--- src/rtl/dual_ram_arbiter.sv ---
// Two-requester arbiter sharing one single-port RAM, with bounded bursts and fair tie-breaking.
// Optional per-requester transfer counters are enabled by defining ARB_STATS_EN.
module dual_ram_arbiter #(
    parameter int MAX_BURST = 4
) (
    input  logic        clk,
    input  logic        rst,
    input  logic        req_a,
    input  logic        req_b,
    input  logic        we_a,
    input  logic        we_b,
    input  logic [7:0]  adr_a,
    input  logic [7:0]  adr_b,
    input  logic [7:0]  din_a,
    input  logic [7:0]  din_b,
    output logic        gnt_a,
    output logic        gnt_b,
    output logic [7:0]  rdata_a,
    output logic [7:0]  rdata_b,
    output logic        rvalid_a,
    output logic        rvalid_b,
    output logic        ram_ce,
    output logic        ram_we,
    output logic [7:0]  ram_adr,
    output logic [7:0]  ram_din,
    input  logic [7:0]  ram_dout
`ifdef ARB_STATS_EN
    ,
    output logic [15:0] xfer_cnt_a,
    output logic [15:0] xfer_cnt_b
`endif
);

    typedef enum logic [1:0] {IDLE, OWN_A, OWN_B} state_t;

    localparam logic [3:0] BURST_LAST = 4'(MAX_BURST - 1);

    state_t     state_reg, state_next;
    logic [3:0] burst_reg, burst_next;
    logic       last_b_reg, last_b_next;   // 1 = B was served most recently

    logic [1:0] xfer;
    logic [1:0] rd_issue;
    logic [1:0] rvalid_reg;
    logic [7:0] hold_reg [2];
    logic [7:0] rdata_w  [2];

    assign gnt_a = (state_reg == OWN_A);
    assign gnt_b = (state_reg == OWN_B);

    assign xfer[0]     = gnt_a & req_a;
    assign xfer[1]     = gnt_b & req_b;
    assign rd_issue[0] = xfer[0] & ~we_a;
    assign rd_issue[1] = xfer[1] & ~we_b;

    always_ff @(posedge clk or posedge rst) begin
        if (rst) begin
            state_reg  <= IDLE;
            burst_reg  <= 4'd0;
            last_b_reg <= 1'b1;
        end else begin
            state_reg  <= state_next;
            burst_reg  <= burst_next;
            last_b_reg <= last_b_next;
        end
    end

    always_comb begin
        state_next  = state_reg;
        burst_next  = burst_reg;
        last_b_next = last_b_reg;
        ram_ce      = 1'b0;
        ram_we      = 1'b0;
        ram_adr     = 8'd0;
        ram_din     = 8'd0;
        case (state_reg)
            IDLE: begin
                // On a tie, the requester not served last wins.
                if (req_a && (!req_b || last_b_reg))
                    state_next = OWN_A;
                else if (req_b)
                    state_next = OWN_B;
            end
            OWN_A: begin
                if (!req_a) begin
                    state_next = req_b ? OWN_B : IDLE;
                    burst_next = 4'd0;
                end else begin
                    ram_ce      = 1'b1;
                    ram_we      = we_a;
                    ram_adr     = adr_a;
                    ram_din     = din_a;
                    last_b_next = 1'b0;
                    if (burst_reg == BURST_LAST) begin
                        burst_next = 4'd0;
                        if (req_b)
                            state_next = OWN_B;
                    end else begin
                        burst_next = burst_reg + 4'd1;
                    end
                end
            end
            OWN_B: begin
                if (!req_b) begin
                    state_next = req_a ? OWN_A : IDLE;
                    burst_next = 4'd0;
                end else begin
                    ram_ce      = 1'b1;
                    ram_we      = we_b;
                    ram_adr     = adr_b;
                    ram_din     = din_b;
                    last_b_next = 1'b1;
                    if (burst_reg == BURST_LAST) begin
                        burst_next = 4'd0;
                        if (req_a)
                            state_next = OWN_A;
                    end else begin
                        burst_next = burst_reg + 4'd1;
                    end
                end
            end
            default: begin
                state_next = IDLE;
                burst_next = 4'd0;
            end
        endcase
    end

    // Read return path per requester: tagged at issue, so it survives a handover.
    genvar gi;
    generate
        for (gi = 0; gi < 2; gi++) begin : g_rd
            always_ff @(posedge clk or posedge rst) begin
                if (rst) begin
                    rvalid_reg[gi] <= 1'b0;
                    hold_reg[gi]   <= 8'd0;
                end else begin
                    rvalid_reg[gi] <= rd_issue[gi];
                    if (rvalid_reg[gi])
                        hold_reg[gi] <= ram_dout;
                end
            end
            assign rdata_w[gi] = rvalid_reg[gi] ? ram_dout : hold_reg[gi];
        end
    endgenerate

    assign rvalid_a = rvalid_reg[0];
    assign rvalid_b = rvalid_reg[1];
    assign rdata_a  = rdata_w[0];
    assign rdata_b  = rdata_w[1];

`ifdef ARB_STATS_EN
    logic [15:0] cnt_reg [2];

    generate
        for (gi = 0; gi < 2; gi++) begin : g_stat
            always_ff @(posedge clk or posedge rst) begin
                if (rst)
                    cnt_reg[gi] <= 16'd0;
                else if (xfer[gi] && cnt_reg[gi] != 16'hFFFF)
                    cnt_reg[gi] <= cnt_reg[gi] + 16'd1;
            end
        end
    endgenerate

    assign xfer_cnt_a = cnt_reg[0];
    assign xfer_cnt_b = cnt_reg[1];
`endif

endmodule
--- config.mk ---
export PLATFORM = asap7
export DESIGN_NAME = dual_ram_arbiter
export DESIGN_NICKNAME = d
export VERILOG_FILES = /design/src/rtl/dual_ram_arbiter.sv
export SDC_FILE = /design/constraint.sdc
export NUM_CORES = 1
export LEC_CHECK = 0
export ABC_AREA = 1
export BUFFER_PORTS_ARGS = -buffer_cell BUFx3_ASAP7_75t_R
export CORE_MARGIN = 1.5
export CORE_UTILIZATION = 50
export CORNER = TC
export CTS_CLUSTER_SIZE = 25
export DETAILED_ROUTE_END_ITERATION = 10
export PLACE_DENSITY_LB_ADDON = 0.15
export REMOVE_ABC_BUFFERS = 1
export SYNTH_ARGS = -nofsm -noshare
export SYNTH_HDL_FRONTEND = slang
export SYNTH_SLANG_ARGS = --single-unit
--- constraint.sdc ---
# times in ps, capacitances in fF
create_clock -name clk -period 675 [get_ports clk]
set_input_delay 168.75 -clock clk [delete_from_list [all_inputs] [get_ports clk]]
set_output_delay 168.75 -clock clk [all_outputs]
set_load 2 [all_outputs]
# Word-level counts from Yosys, hierarchy flattened
# Cells that the tools add are included.
[totals] output_inout_bits=38 regBits=25 in_bits=46
[classes] bitwise=6 addsub=1 n_mux=31 n_eq_ne=8 reduce_logical=7
[op_table] cell="$mux W8" n=6
[op_table] cell="$pmux W8 S2" n=2
[op_table] cell="$mux W2" n=8
[op_table] cell="$mux W4" n=3
[op_table] cell="$pmux W4 S3" n=1
[op_table] cell="$mux W1" n=7
[op_table] cell="$ne A3 B2 Y1 const B" n=2
[op_table] cell="$pmux W1 S2" n=3
[op_table] cell="$pmux W2 S3" n=1
[op_table] cell="$reduce_and A3 Y1" n=2
[op_table] cell="$add A4 B1 Y4 const B" n=1
[op_table] cell="$and A1 B1 Y1" n=4
[op_table] cell="$eq A4 B2 Y1 const B" n=1
[op_table] cell="$ne A2 B2 Y1 const B" n=2
[op_table] cell="$ne A3 B3 Y1 const B" n=1
[op_table] cell="$eq A2 B1 Y1 const B" n=1
[op_table] cell="$eq A2 B2 Y1 const B" n=1
[op_table] cell="$logic_not A2 Y1" n=1
[op_table] cell="$not A1 Y1" n=2
[op_table] cell="$reduce_bool A2 Y1" n=1
[op_table] cell="$logic_and A1 B1 Y1" n=1
[op_table] cell="$logic_not A1 Y1" n=1
[op_table] cell="$logic_or A1 B1 Y1" n=1

# Logic depth before layout (Yosys ltp)
# Gate-level depths: netlist (run 1).
[depth] word_depth=5 depth_mapped=7

# Least setup slack after synthesis (run 1)
# No wires, ideal clock.
[synth_timing] path_kind="in2out" start="in req_b" end="out ram_din[4]" path_buffers=1 setup_slack_ps=237.0 t_arrival_ps=269.3 path_stages=4 path_cell_list="NAND3x2 -> INVx2 -> BUFx3 -> AO22x1"
[synth_between] elab_chain_cells=2
[synth_lines] element="from (decl)" line_no="9" rtl="input logic req_b,"
[synth_lines] element="$mux W8" line_no="104" rtl="if (!req_b) begin"
[synth_lines] element="$pmux W8 S2" line_no="76" rtl="case (state_reg)"
[synth_lines] element="to (decl)" line_no="25" rtl="output logic [7:0] ram_din,"
# Every way passes these cells.

# Final worst setup path (run 1)
# Same ends and word-level chain as after synthesis.

==> impl_metrics.json, run 1 <==
{
  "drtIter0Drc": 26,
  "drv_cap": 0,
  "hp-class": "flop to flop",
  "grt_pass1_wl_um": 787,
  "status": "completed",
  "critPathKind": "input port to output port",
  "syn-cell-area_sq_um": 20.78,
  "period_needed_ps": 481.2,
  "synthCells": 133,
  "fin_nets": 285,
  "dr.pass1.iters": 2,
  "cts.sinks": 25,
  "layout-drive-gt1-share_pct": 47.48,
  "clkTransAtPathRegs_ps": 39,
  "p_sw_share_pct": 39.60,
  "cts_inserted_buffers": 3,
  "num_rows": 23,
  "synth_area_leaders": "DFFASRHQNx1 (46%), NOR2x1 (11%), AO21x1 (7.6%)",
  "fill_cells": 218,
  "yosysSeqAreaShare_pct": 45.61,
  "path_max_fanout": 17,
  "post-route-period-util_pct": 71.29,
  "regArea_sq_um": 9.477,
  "gr-total-overflow": 0,
  "worst_slew_pin_slew_ps": 208.0,
  "grtUsageTotal_pct": 6.795,
  "areaGrowthSynthToFinish_pct": 44.99,
  "clock_path_buffers": 2,
  "grt_pass1_vias": 1625,
  "p_leak_nw": 23.02,
  "synth_warnings": 1,
  "routed_wirelength_um": 488,
  "ctsResizeCount": 0,
  "dpl.cell_count": 280,
  "synth_top_area_share_pct": 45.61,
  "critPathLaunchType": "input port",
  "min_to": "last_b_reg",
  "antenna_left": 0,
  "avgSynthCellArea_sq_um": 0.1562,
  "p_int_w": 0.0001527,
  "rr_worst_depth": 6,
  "cts_setup_buffers": 0,
  "grt_max_degree": 26,
  "fin_tns_setup_ps": 0,
  "routedWlPerCell_um": 1.718,
  "largest_reg_flops": 16,
  "vias": 1598,
  "cp.arrival_ps": 312,
  "ir_drop_v": 0.002939,
  "yosys.area.top_type": "DFFASRHQNx1",
  "fmax_mhz": 2078,
  "fin_area_sq_um": 30.12,
  "drv_slew": 0,
  "endpoint_kind": "output port",
  "dp_hpwl_um": 429.3,
  "viasPerCell": 5.627,
  "ys_types": 24,
  "holdCritStartpoint": "last_b_reg",
  "ys_ff_latch": 25,
  "hold_depth": 1,
  "drc": 0,
  "die_w_um": 9.446,
  "p_switching_w": 0.0001001,
  "r2r_start": "state_reg[0]",
  "final_cell_count_no_fill": 284,
  "hold_slack_ps": 58.42,
  "power_frac_comb_pct": 57.5,
  "cts_tree": "done",
  "multi_input_area_sq_um": 9.944,
  "port-buffer-count": 83,
  "antenna_cells": 0,
  "die_h_um": 9.446,
  "htree_levels": 1,
  "io_pins": 84,
  "r2r_slack_ps": 417,
  "r2r-end": "state_reg[1]",
  "core-area_sq_um": 39.91,
  "cts-root-buf": "BUFx2",
  "gp_congestion": 0.5313,
  "rsz0062_at_grt": "false",
  "seqPwrFrac_pct": 33.3,
  "clk_latency_ps": 50,
  "p_per_area_mw_per_mm2": 8395,
  "clkPwrFrac_pct": 9.3,
  "slew_headroom_pct": 35.01,
  "finalSetupViolCount": 0,
  "initial_core_util_pct": 52.06,
  "die-area_sq_um": 89.23,
  "placed_cell_area_sq_um": 29.70,
  "cp.required_ps": 506,
  "hold_violations": 0,
  "fin_skew_ps": 7.087,
  "hold_buffers": 0
}
-- worst max-delay path, cell delays in order --
cell and delay, ps:
BUFx3 21, NAND3x2 29, INVx2 35, AO22x1 36, BUFx3 20
-- worst max-delay path by stage --
| stage | from | endpoint |
|---|---|---|
| 3_3_place_gp | req_b | ram_din[4] |
| 5_1_grt | state_reg[0] | ram_din[4] |
| 6_report | req_b | ram_din[4] |
| 4_1_cts | req_b | ram_din[3] |
| 2_1_floorplan | req_a | ram_adr[7] |
| 3_5_place_dp | req_b | ram_din[3] |
-- Yosys cell counts --
| cell type | count |
|---|---|
| AND2x2 | 2 |
| AND3x1 | 1 |
| AO21x1 | 18 |
| AO22x1 | 8 |
| AO22x2 | 9 |
| AOI21x1 | 4 |
| BUFx12f | 1 |
| BUFx2 | 2 |
| BUFx3 | 2 |
| BUFx6f | 1 |
| DFFASRHQNx1 | 25 |
| INVx1 | 3 |
| INVx2 | 5 |
| INVx3 | 1 |
| INVx4 | 1 |
| NAND2x1 | 9 |
| NAND2x2 | 2 |
| NAND3x1 | 2 |
| NAND3x2 | 2 |
| NOR2x1 | 27 |
| OA21x2 | 1 |
| OAI21x1 | 3 |
| TIEHIx1 | 1 |
| XOR2x2 | 3 |
-- layout by cell type (no fill, tap or decap), drive strengths merged --
| cell | instances |
|---|---|
| BUF | 87 |
| NOR2 | 27 |
| DFFASRHQN | 25 |
| TIEHI | 25 |
| AO21 | 18 |
| AO22 | 17 |
| NAND2 | 11 |
| INV | 10 |
| AOI21 | 4 |
| NAND3 | 4 |
| XOR2 | 3 |
| OAI21 | 3 |
| AND2 | 2 |
| OA21 | 1 |
| AND3 | 1 |
-- through the flow --
step	setup slack (ps)	utilization [%]	total power (W)
floorplan	246.2	-	0.0001771
global placement	195.4	74.42	0.0002311
detailed placement	193.4	74.42	0.0002329
CTS	193.4	75.48	0.0002553
global route	180.3	75.48	0.0002632
finish	193.8	75.48	0.0002529
-- final cells by class --
class | instances | share of cell area, %
clock buffers | 4 | 1.404
inverters | 10 | 1.936
multi-input cells | 91 | 33.01
flip-flops and latches | 25 | 31.46
well taps | 46 | 4.453
tie cells | 25 | 3.630
repair buffers | 83 | 24.10
-- routing by layer --
layer | track usage (%) | up-vias | wire length [um]
M6 | 0 | 0 | 0
M4 | 4.456 | 46 | 69
M5 | 3.571 | 0 | 45
M7 | 0 | - | 0
M2 | 12.30 | 779 | 154
M1 | - | 630 | -
M3 | 13.23 | 143 | 219
-- power groups by stage --
stage          clock [W]  combinational (W)  sequential, W
2_1_floorplan          0          0.0000928      0.0000843
3_3_place_gp           0           0.000146      0.0000855
3_5_place_dp           0           0.000147      0.0000859
4_1_cts        0.0000236           0.000147      0.0000844
5_1_grt        0.0000245           0.000153      0.0000854
6_report       0.0000234           0.000145      0.0000841
-- logic make-up (layout without fill, tap and decap cells) --
kind of cell	after synthesis	in the layout	share of synthesized area, %
AO/OA/AOI/OAI	43	43	23.37
flip-flops	25	25	45.61
XOR/XNOR	3	3	2.316
buffers and inverters	16	97	6.316
other	1	25	0.2105
AND/OR/NAND/NOR	45	45	22.18
Note: power is estimated with default switching activity, not from simulation.
==> inputs of run 2 (changes only) <==
CORE_UTILIZATION = 42   (was 50)
clock period = 431 ps   (was 675 ps; I/O delays follow)
==> run 2 against run 1 <==
Effect of this change: sequential power grew 55%; power is 54% higher; critical endpoint is now ram_din[7]; setup slack got worse by 170 ps; highest routed layer unchanged; first-iteration DRC count up 35%; sequential share of layout area shrank 0.17 points; final cell count up 2.1%; register-to-register slack lost 230 ps; clock-buffer cell count unchanged; critical path depth is the same; clock power up 21%.
==> impl_metrics.json, run 2 (synthesis gave the netlist of run 1 again) <==
{
  "fin_ws_ps": 27.60,
  "dp_hpwl_um": 423.4,
  "crit_family": "flip-flops",
  "grt_pass1_wl_um": 777,
  "finalSetupViolCount": 0,
  "clk_latency_ps": 48,
  "antenna_left": 0,
  "hp-class": "flop to flop",
  "num_rows": 25,
  "grtUsageTotal_pct": 6.002,
  "pre_cts_ws_ps": 73.27,
  "final_common_cell": "BUFx3",
  "rsz0062_at_grt": "false",
  "fin_tns_setup_ps": 0,
  "endpoint_kind": "output port",
  "fin_nets": 287,
  "areaGrowthSynthToFinish_pct": 45.76,
  "highest_layer": "M5",
  "gp_congestion": 0.5466,
  "ctsResizeCount": 0,
  "cp_slowest_cell": "DFFASRHQNx1",
  "core-area_sq_um": 47.39,
  "fin_skew_ps": 5.094,
  "period_needed_ps": 403.4,
  "p_leak_nw": 22.99,
  "cts_setup_buffers": 0,
  "wl_m4_um": 43,
  "viasPerCell": 5.679,
  "layout-drive-gt1-share_pct": 47.92,
  "grt_pass1_vias": 1614,
  "fmax_mhz": 2479,
  "io_pins": 84,
  "htree_levels": 1,
  "initial_core_util_pct": 43.85,
  "grt_max_degree": 19,
  "placed_cell_area_sq_um": 29.99,
  "drtIter0Drc": 35,
  "hold_violations": 0,
  "die_h_um": 10.03,
  "gr-total-overflow": 0,
  "hold_buffers": 0,
  "clkTransAtPathRegs_ps": 39,
  "drv_slew": 0,
  "cp_num_buf_inv": 3,
  "cts-root-buf": "BUFx2",
  "cp.required_ps": 323,
  "dr.pass1.iters": 2,
  "ir_drop_v": 0.002312,
  "path_max_fanout": 17,
  "fill_cells": 296,
  "cp.arrival_ps": 296,
  "status": "completed",
  "p_per_area_mw_per_mm2": 12860,
  "cts_tree": "done",
  "largest_reg_flops": 16,
  "cpPeakStageDelay_ps": 103,
  "fin_area_sq_um": 30.28,
  "critPathLaunchType": "flop",
  "port-buffer-count": 83,
  "drc": 0,
  "drv_cap": 0,
  "antenna_cells": 0,
  "layout_common_cells": "BUFx3 (85), NOR2x1 (27), DFFASRHQNx1 (25), TIEHIx1 (25), AO21x1 (18)",
  "slew_headroom_pct": 67.41,
  "worst_slew_pin_slew_ps": 104.3,
  "post-route-period-util_pct": 93.60,
  "die-area_sq_um": 100.7,
  "vias": 1647,
  "die_w_um": 10.03,
  "drt-m2-wl_um": 151,
  "cts_inserted_buffers": 3,
  "fin_util_pct": 63.91,
  "clock_path_buffers": 2,
  "routed_wirelength_um": 488,
  "critPathKind": "flop to output port",
  "routedWlPerCell_um": 1.683,
  "cts.sinks": 25,
  "crit_chain": "INVx3, NAND3x2, INVx2, AO22x1, BUFx3",
  "dr_wl_m3_um": 230,
  "p_total_w": 0.0003895
}
[run 2: stage by stage]
stage               hold WS (ps)  instances
floorplan                  57.77        151
global placement           61.81        286
global route               58.52        290
finish                     58.66        290
detailed placement         60.52        286
CTS                        59.09        290
[run 2: final timing paths]
| path | start | to | slack, ps | depth (start not counted) |
|---|---|---|---|---|
| max | state_reg[1] | ram_din[7] | 28 | 5 |
| min | last_b_reg | last_b_reg | 59 | 1 |
| max reg2reg | state_reg[1] | state_reg[1] | 186 | 6 |
| min reg2reg | last_b_reg | last_b_reg | 59 | 1 |
| max in group asynchronous | rst | last_b_reg | 260 | 3 |
| min in group asynchronous | rst | hold_reg[8] | 74 | 2 |
[run 2: routing by layer]
| layer | vias to the layer above | global-route usage (%) |
|---|---|---|
| M6 | 0 | 0 |
| M2 | 841 | 10.83 |
| M3 | 112 | 11.54 |
| M4 | 61 | 2.474 |
| M7 | - | 0 |
| M1 | 633 | - |
| M5 | 0 | 4.786 |
[run 2: layout make-up]
type | count | area (sq um) | area share, %
inverter | 10 | 0.5832 | 1.926
multi-input combinational | 91 | 9.944 | 32.84
tap | 50 | 1.458 | 4.815
timing repair buffer | 85 | 7.436 | 24.55
tie | 25 | 1.094 | 3.611
sequential | 25 | 9.477 | 31.30
clock buffer | 4 | 0.2916 | 0.9629
[run 2: report_power, final]
group,internal [W],switching (W),leakage (nW)
Sequential,0.000107,0.0000234,4.10
Combinational,0.000117,0.000114,18.6
Clock,0.00000951,0.0000187,0.273
==> inputs of run 3 (changes only) <==
ABC_AREA = 0   (was 1)
==> run 3 against run 2 <==
Effect of this change: final area is 4.6% lower; setup slack improved by 7.5 ps; power decreased by 35%; worst hold slack got worse by 6.9 ps; die area fell by 3.1%; area after synthesis shrank 4.3%; sequential power decreased by 16%; register-to-register slack got worse by 14 ps; final cell count is 3.4% lower; global-route usage rose by 0.17 points; non-clock buffer count decreased by 1.
==> impl_metrics.json, run 3 <==
{
  "antenna_cells": 0,
  "crit_family": "flip-flops",
  "finalSetupViolCount": 0,
  "drtIter0Drc": 36,
  "ys_types": 28,
  "final_common_cell": "BUFx3",
  "hp-class": "flop to flop",
  "yosysSeqAreaShare_pct": 47.69,
  "htree_levels": 1,
  "hold_violations": 0,
  "async_reset_ff_share_pct": 100.0,
  "hold_buffers": 0,
  "hold_depth": 1,
  "gp_congestion": 0.5468,
  "grt_pass1_vias": 1630,
  "critPathLaunchType": "flop",
  "gr-total-overflow": 0,
  "synth_area_leaders": "DFFASRHQNx1 (48%), AO32x1 (10%), OAI21x1 (10%)",
  "synthTopCellsByCount": "DFFASRHQNx1 (25), AO32x1 (17), NAND2x1 (17), OAI21x1 (17), INVx1 (10)",
  "fin_tns_setup_ps": 0,
  "ctsResizeCount": 0,
  "initial_core_util_pct": 42.93,
  "grt_pass1_wl_um": 782,
  "synthCells": 128,
  "synth_warnings": 1,
  "synthMostInstantiatedCell": "DFFASRHQNx1",
  "worst-path-stages": 4,
  "antenna_left": 0,
  "drv_cap": 0,
  "worst_slew_pin_slew_ps": 183.2,
  "die_w_um": 9.878,
  "grtUsageTotal_pct": 6.175,
  "syn-cell-area_sq_um": 19.87,
  "cp_num_buf_inv": 2,
  "rsz0062_at_grt": "false",
  "vias": 1725,
  "grt_max_degree": 22,
  "fin_util_pct": 62.39,
  "core-area_sq_um": 46.29,
  "p_leak_nw": 22.29,
  "largest_reg_flops": 16,
  "critPathKind": "flop to output port",
  "io_pins": 84,
  "clkTransAtPathRegs_ps": 38,
  "clock_path_buffers": 2,
  "viasPerCell": 6.161,
  "drv_slew": 0,
  "cts_setup_buffers": 0,
  "ir_drop_v": 0.002033,
  "drc": 0,
  "avgSynthCellArea_sq_um": 0.1553,
  "hold_slack_ps": 51.77,
  "period_needed_ps": 395.9,
  "fin_skew_ps": 4.344,
  "cp_slowest_cell": "DFFASRHQNx1",
  "dp_hpwl_um": 425.7,
  "areaGrowthSynthToFinish_pct": 45.34,
  "fill_cells": 269,
  "cp.arrival_ps": 288,
  "cp.required_ps": 323,
  "layout_common_cells": "BUFx3 (84), DFFASRHQNx1 (25), TIEHIx1 (25)",
  "synth_top_area_share_pct": 47.69,
  "synth_ff_type": "DFFASRHQNx1",
  "cpPeakStageDelay_ps": 100,
  "layout-drive-gt1-share_pct": 45.22,
  "routed_wirelength_um": 508,
  "regArea_sq_um": 9.477,
  "path_max_fanout": 20,
  "status": "completed",
  "post-route-period-util_pct": 91.85,
  "ys_ff_latch": 25,
  "endpoint_kind": "output port",
  "fmax_mhz": 2526,
  "cts.sinks": 25,
  "num_rows": 25,
  "p_per_area_mw_per_mm2": 8809,
  "die-area_sq_um": 97.57,
  "cts-root-buf": "BUFx2",
  "yosys.area.top_type": "DFFASRHQNx1",
  "port-buffer-count": 83,
  "cts_tree": "done",
  "dr.pass1.iters": 4,
  "routedWlPerCell_um": 1.814,
  "die_h_um": 9.878,
  "fin_nets": 277,
  "multi_input_area_sq_um": 8.631,
  "rr_worst_depth": 4,
  "crit_chain": "INVx4, AND3x2, AO32x1, BUFx3",
  "slew_headroom_pct": 42.75,
  "p_total_w": 0.0002544,
  "clk_latency_ps": 48,
  "cts_inserted_buffers": 3
}
-- run 3: power breakdown --
| group | total [W] | internal [W] | switching [W] |
|---|---|---|---|
| combinational | 0.000117 | 0.0000607 | 0.0000563 |
| sequential | 0.000109 | 0.0000928 | 0.0000163 |
| clock | 0.0000283 | 0.00000951 | 0.0000188 |
| total | 0.000254 | 0.000163 | 0.0000915 |
-- run 3: path summary, 6_finish.rpt --
kind / slack, ps / from / end
max in group asynchronous: 263 / rst / last_b_reg
hold / removal: 52 / hold_reg[13] / hold_reg[13]
hold reg to reg: 52 / hold_reg[13] / hold_reg[13]
setup / recovery: 35 / state_reg[1] / ram_din[6]
min in group asynchronous: 73 / rst / hold_reg[2]
setup reg to reg: 172 / state_reg[1] / burst_reg[3]
-- run 3: cell type report --
type | count | area share (%)
Sequential cell | 25 | 32.81
Multi-Input combinational cell | 80 | 29.88
Timing Repair Buffer | 84 | 25.44
Tap cell | 50 | 5.048
Tie cell | 25 | 3.786
Inverter | 12 | 2.019
Clock buffer | 4 | 1.010
-- run 3: routing by layer --
metal,global-route usage (%),up-vias,wire length [um]
M1,-,642,-
M2,11.24,873,161
M3,11.12,139,227
M4,2.671,67,47
M5,5.702,2,70
M6,0,2,0
M7,0,-,0
-- run 3: cell families after synthesis --
group / after synthesis / synth area share (%)
other cells: 1 / 0.2201
flops: 25 / 47.69
compound gates: 47 / 28.61
simple gates: 33 / 14.82
buf+inv: 22 / 8.657
-- run 3: stage by stage --
stage / worst slack, ps / cells / cell area (sq um)
floorplan: 128.1 / 142 / 19.79
global placement: 90.98 / 276 / 28.59
detailed placement: 90.11 / 276 / 28.59
CTS: 35.13 / 280 / 28.88
global route: 23.06 / 280 / 28.88
finish: 35.15 / 280 / 28.88
